### config.mk
export PLATFORM = asap7
export DESIGN_NAME = wb_spi_master
export DESIGN_NICKNAME = d
export VERILOG_FILES = /design/src/rtl/wb_spi_master.sv
export SDC_FILE = /design/constraint.sdc
export NUM_CORES = 1
export LEC_CHECK = 0
export BUFFER_PORTS_ARGS = -buffer_cell BUFx2_ASAP7_75t_R
export CORE_ASPECT_RATIO = 1.5
export CORE_MARGIN = 2
export CORE_UTILIZATION = 50
export CORNER = BC
export DETAILED_ROUTE_END_ITERATION = 8
export PLACE_DENSITY_LB_ADDON = 0.3
export REMOVE_ABC_BUFFERS = 1
export SKIP_LAST_GASP = 1
export SLEW_MARGIN = 20
export SYNTH_ARGS = -nofsm -noshare
export SYNTH_HDL_FRONTEND = slang
export SYNTH_SLANG_ARGS = --single-unit
### constraint.sdc
# times in ps, capacitances in fF
create_clock -name wb_clk_i -period 205 [get_ports wb_clk_i]
set_clock_uncertainty 15 [all_clocks]
set_input_delay 51.25 -clock wb_clk_i [delete_from_list [all_inputs] [get_ports wb_clk_i]]
set_output_delay 51.25 -clock wb_clk_i [all_outputs]
set_load 5 [all_outputs]
### src/rtl/wb_spi_master.sv
// wb_spi_master: Wishbone classic SPI master (DATA/CTRL/CS/STATUS regs, CPOL/CPHA, bit order, SCK divider, NUM_CS active-low selects, level irq)
module wb_spi_master #(
  parameter int NUM_CS      = 1,
  parameter int DIV_WIDTH   = 8,
  parameter int DEFAULT_DIV = 11
) (
  input  logic              wb_clk_i,
  input  logic              wb_rst_i,
  input  logic [3:0]        wb_adr_i,
  input  logic [31:0]       wb_dat_i,
  output logic [31:0]       wb_dat_o,
  input  logic [3:0]        wb_sel_i,
  input  logic              wb_we_i,
  input  logic              wb_cyc_i,
  input  logic              wb_stb_i,
  output logic              wb_ack_o,
  output logic              spi_sck_o,
  output logic              spi_mosi_o,
  input  logic              spi_miso_i,
  output logic [NUM_CS-1:0] spi_cs_n_o,
  output logic              irq_o
);
  localparam logic [0:0] IDLE  = 1'b0;
  localparam logic [0:0] SHIFT = 1'b1;
  logic [0:0]           r_state;
  logic                 r_ack, r_sck, r_mosi, r_in;
  logic [31:0]          r_dat_o;
  logic                 r_cpha, r_cpol, r_lsb, r_irq_en;
  logic [DIV_WIDTH-1:0] r_div, r_cnt;
  logic [NUM_CS-1:0]    r_cs_en;
  logic                 r_rx_valid, r_overrun;
  logic [7:0]           r_rx, r_sh, w_shift;
  logic [4:0]           r_edge, w_edge;
  logic                 w_req, w_in, w_tx, w_next, w_data_wr, w_unused;
  logic [31:0]          w_ctrl, w_rdata;
  always_comb begin
    w_req     = wb_cyc_i & wb_stb_i & ~r_ack;
    w_data_wr = w_req & wb_we_i & (wb_adr_i[3:2] == 2'd0) & wb_sel_i[0];
    w_edge    = r_edge + 5'd1;
    w_in      = r_cpha ? spi_miso_i : r_in;
    w_tx      = r_lsb ? r_sh[0] : r_sh[7];
    w_shift   = r_lsb ? {w_in, r_sh[7:1]} : {r_sh[6:0], w_in};
    w_next    = r_lsb ? w_shift[0] : w_shift[7];
    w_ctrl    = (32'(r_div) << 8) | {28'd0, r_irq_en, r_lsb, r_cpol, r_cpha};
    w_rdata   = wb_adr_i[3:2] == 2'd0 ? {24'd0, r_rx} :
                wb_adr_i[3:2] == 2'd1 ? w_ctrl :
                wb_adr_i[3:2] == 2'd2 ? 32'(r_cs_en) :
                {29'd0, r_overrun, r_rx_valid, r_state == SHIFT};
    w_unused  = &{wb_adr_i[1:0], wb_sel_i[3:1], wb_dat_i};
  end
  always_ff @(posedge wb_clk_i) begin
    if (wb_rst_i) begin
      r_state    <= IDLE;
      r_ack      <= 1'b0;
      r_dat_o    <= '0;
      r_sck      <= 1'b0;
      r_mosi     <= 1'b0;
      r_in       <= 1'b0;
      {r_irq_en, r_lsb, r_cpol, r_cpha} <= '0;
      r_div      <= DIV_WIDTH'(DEFAULT_DIV);
      r_cnt      <= '0;
      r_edge     <= '0;
      r_cs_en    <= '0;
      r_rx_valid <= 1'b0;
      r_overrun  <= 1'b0;
      r_rx       <= '0;
      r_sh       <= '0;
    end else begin
      r_ack <= w_req;
      if (w_req) r_dat_o <= w_rdata;
      if (w_req && wb_we_i && wb_adr_i[3:2] == 2'd1 && r_state == IDLE)
        {r_div, r_irq_en, r_lsb, r_cpol, r_cpha} <= {wb_dat_i[8+:DIV_WIDTH], wb_dat_i[3:0]};
      if (w_req && wb_we_i && wb_adr_i[3:2] == 2'd2 && wb_sel_i[0]) r_cs_en <= wb_dat_i[NUM_CS-1:0];
      if (w_req && !wb_we_i && wb_adr_i[3:2] == 2'd0) begin
        r_rx_valid <= 1'b0;
        r_overrun  <= 1'b0;
      end
      if (r_state == IDLE) begin
        r_sck <= r_cpol;
        if (w_data_wr) begin
          r_state <= SHIFT;
          r_sh    <= wb_dat_i[7:0];
          r_cnt   <= '0;
          r_edge  <= '0;
          if (!r_cpha) r_mosi <= r_lsb ? wb_dat_i[0] : wb_dat_i[7];
        end
      end else if (r_cnt != r_div) begin
        r_cnt <= r_cnt + 1'b1;
      end else begin
        r_cnt  <= '0;
        r_sck  <= ~r_sck;
        r_edge <= w_edge;
        if (w_edge[0]) begin
          if (r_cpha) r_mosi <= w_tx;
          else r_in <= spi_miso_i;
        end else begin
          r_sh <= w_shift;
          if (!r_cpha) r_mosi <= w_next;
        end
        if (w_edge == 5'd16) begin
          r_state    <= IDLE;
          r_rx       <= w_shift;
          r_rx_valid <= 1'b1;
          r_overrun  <= r_overrun | r_rx_valid;
        end
      end
    end
  end
  assign wb_ack_o   = r_ack;
  assign wb_dat_o   = r_dat_o;
  assign spi_sck_o  = r_sck;
  assign spi_mosi_o = r_mosi;
  assign spi_cs_n_o = ~r_cs_en;
  assign irq_o      = r_rx_valid & r_irq_en;
endmodule
==> impl_metrics.json <==
{
  "crit_chain": "XNOR2x2 -> AND4x2 -> BUFx6f -> AND2x2 -> AND5x1 -> AO21x1",
  "worstHoldPathType": "in -> reg",
  "synth.cell_area_um2": 52.1,
  "port-buffer-count": 45,
  "period_minus_slack_ps": 205,
  "max_slew_margin": 0.828,
  "yosysMostFrequentCell": "DFFHQNx1",
  "clkSinkCount": 65,
  "critPathMaxFanout": 6,
  "r2r-start": "r_cnt[3]$_SDFFE_PP0P_",
  "max_freq_mhz": 4890,
  "p_sw_frac": 0.288,
  "maxSlewViolCount": 0,
  "cts_made_buffers": 9,
  "rsz0062_at_grt": "true",
  "critPathTopFamily": "simple AND/OR/NAND/NOR gates",
  "num_vias": 3884,
  "cts_buffer_depth": 2,
  "routabilityCongestion": 0.570,
  "num_rows": 45,
  "post-synth-top-area-cell": "DFFHQNx1",
  "final_cells": 604,
  "die_w_um": 12.3,
  "p_leak_uw": 0.0433,
  "maxCapViolCount": 0,
  "yosysUniqueCellTypes": 38,
  "synthCells": 417,
  "wl_m4_um": 101,
  "synth_area_leaders": "DFFHQNx1, NAND2x1, OA211x2, BUFx2, AO21x1",
  "avgSynthCellArea_um2": 0.125,
  "crit_arrival_ps": 229,
  "async_reset_ff_frac": 0,
  "place_inst": 583,
  "crit_path_top_delay_cell": "DFFHQNx1",
  "grt_overflow": 0,
  "worst_pin_slew_ps": 55.0,
  "ant_nets": 0,
  "switchingPower_uw": 281,
  "grt_pass1_wl_mm": 1.77,
  "dp.final_hpwl_um": 872,
  "power_uw": 975,
  "final_hold_viol_count": 0,
  "dp_slack_ps": -10.7,
  "setup_viol": 0,
  "fin_nets": 555,
  "coreArea_um2": 100,
  "m2Wirelength_um": 391,
  "seq_power_share": 0.502,
  "reg2regPathDepth": 6,
  "cts_tree": "built",
  "io_pins": 83,
  "area_growth_pct": 21.3,
  "startpoint": "r_cnt[3]$_SDFFE_PP0P_",
  "finalSetupTns_ps": 0,
  "postCtsHoldBufs": 0,
  "dieArea_um2": 203,
  "grt_start_max_net_pins": 25,
  "status": "finished clean",
  "hold_path_depth": 2,
  "pwr-share-clk": 0.381,
  "yosysWarningCount": 1,
  "initial_core_util": 0.519,
  "highest_layer": "M5",
  "drive_gt1_frac": 0.418,
  "post_drt_wl_per_cell_um": 1.87,
  "wl_mm": 1.13,
  "crit_path_max_incr_delay_ps": 44,
  "power_density_nw_per_um2": 15400,
  "route.m3.wl_um": 580,
  "ys_seq_area_frac": 0.364,
  "htreeDepth": 3,
  "synth_top_area_frac": 0.364,
  "clkTransAtPathRegs_ps": 19,
  "clk_latency_ps": 48,
  "drt_iter0_markers": 129,
  "synth_ff_type": "DFFHQNx1",
  "antennaDiodeCount": 0,
  "grt_pass1_vias": 3726,
  "regToRegSetupSlack_ps": 0.5,
  "drc_errors": 0,
  "synthTopCellsByCount": "DFFHQNx1, INVx1, NAND2x1, BUFx2, OA211x2",
  "reg2reg_to": "r_edge[2]$_SDFFE_PP0P_",
  "track_usage": 0.0675,
  "cp-end-kind": "flip-flop",
  "crit_required_ps": 229,
  "cp.depth": 6,
  "clockRootBuffer": "BUFx4",
  "ys_seq_elements": 65,
  "avgViaCountPerCell": 6.43,
  "first_pass_iters": 4,
  "fin_ws_ps": 0.463,
  "crit_end": "r_edge[2]$_SDFFE_PP0P_",
  "fp.dieH_um": 16.5,
  "cp-start-kind": "flip-flop",
  "p_comb_frac": 0.117,
  "critPathBufInv": 1,
  "peakVddDrop_mv": 4.16,
  "post-route-period-util": 0.998,
  "p_int_uw": 694,
  "critPathKind": "reg -> reg"
}
==> power groups by stage <==
stage                     Clock [µW]  Sequential, µW  Combinational [µW]
final                            372             489                 114
after global routing             390             489                 118
after CTS                        373             490                 113
after detailed placement           0             508                 112
after global placement             0             508                 112
after floorplan                    0             509                64.8
==> routing by layer <==
layer,GRT usage,vias to the layer above
M1,-,1567
M2,0.132,2066
M3,0.147,204
M4,0.0238,47
M5,0.0225,0
M6,0,0
M7,0,-
==> metrics by stage <==
stage	cell area, µm²	util	hold WS (ps)
floorplan	49.3	-	19.6
global placement	60.6	0.604	20.3
detailed placement	60.6	0.604	20.4
CTS	62.8	0.626	6.14
global route	63.1	0.629	4.77
finish	63.1	0.629	7.07
==> cell type report <==
cell class | instances | area [µm²]
fillers | 555 | 37.2
multi-input cells | 258 | 27.4
flip-flops and latches | 65 | 19.0
repair buffers | 107 | 9.23
well taps | 90 | 2.62
inverters | 52 | 2.29
clock buffers | 10 | 1.15
clock inverters | 6 | 0.816
tie cells | 16 | 0.700
==> worst min path at each step <==
stage,from,end
finish,wb_dat_i[15],r_div[7]$_SDFFE_PP0P_
global placement,wb_dat_o[9]$_SDFFE_PP0P_,wb_dat_o[9]$_SDFFE_PP0P_
floorplan,wb_dat_o[10]$_SDFFE_PP0P_,wb_dat_o[10]$_SDFFE_PP0P_
detailed placement,wb_dat_o[14]$_SDFFE_PP0P_,wb_dat_o[14]$_SDFFE_PP0P_
CTS,wb_dat_i[15],r_div[7]$_SDFFE_PP0P_
global route,wb_dat_i[15],r_div[7]$_SDFFE_PP0P_
==> what timing repair did <==
action / CTS / global route
setup buffers: 0 / 3
endpoints found under the setup margin: 16 / 22
resized for setup: 4 / 3
cloned: 2 / 0
pin swaps: 6 / 3
endpoints found under the hold margin: 0 / 0
==> registers in the layout (all words and copies together), names as in the netlist <==
register / cells
wb_dat_o: 16
r_cnt: 8
r_div: 8
r_rx: 8
r_sh: 8
r_edge: 5
r_cpha: 1
r_cpol: 1
r_cs_en: 1
r_in: 1
r_irq_en: 1
r_lsb: 1
r_overrun: 1
r_rx_valid: 1
r_state: 1
spi_mosi_o: 1
spi_sck_o: 1
wb_ack_o: 1
==> kinds of logic (layout without fill, tap and decap cells) <==
group | Yosys count | after routing | share of synthesized area
and+or+nand+nor | 141 | 141 | 0.250
AOI/OAI and AO/OA | 106 | 106 | 0.240
buffers and inverters | 93 | 175 | 0.110
DFF | 65 | 65 | 0.364
xor gates and xnor gates | 11 | 11 | 0.0345
other | 1 | 16 | 0.000840
==> cell usage in the layout (no fill, tap or decap), types with 4 or more instances in the layout <==
cell,instances
AND2x2,19
AND3x1,16
AO21x1,26
AOI211x1,9
BUFx2,45
BUFx3,53
BUFx4,9
BUFx6f,9
DFFHQNx1,63
INVx1,51
NAND2x1,42
NOR2x1,14
OA211x2,27
OA21x2,17
OAI21x1,4
OAI22x1,11
OR2x2,9
OR3x1,17
OR4x1,8
TIELOx1,16
XNOR2x2,9
Note: power is estimated with default switching activity, not from simulation.
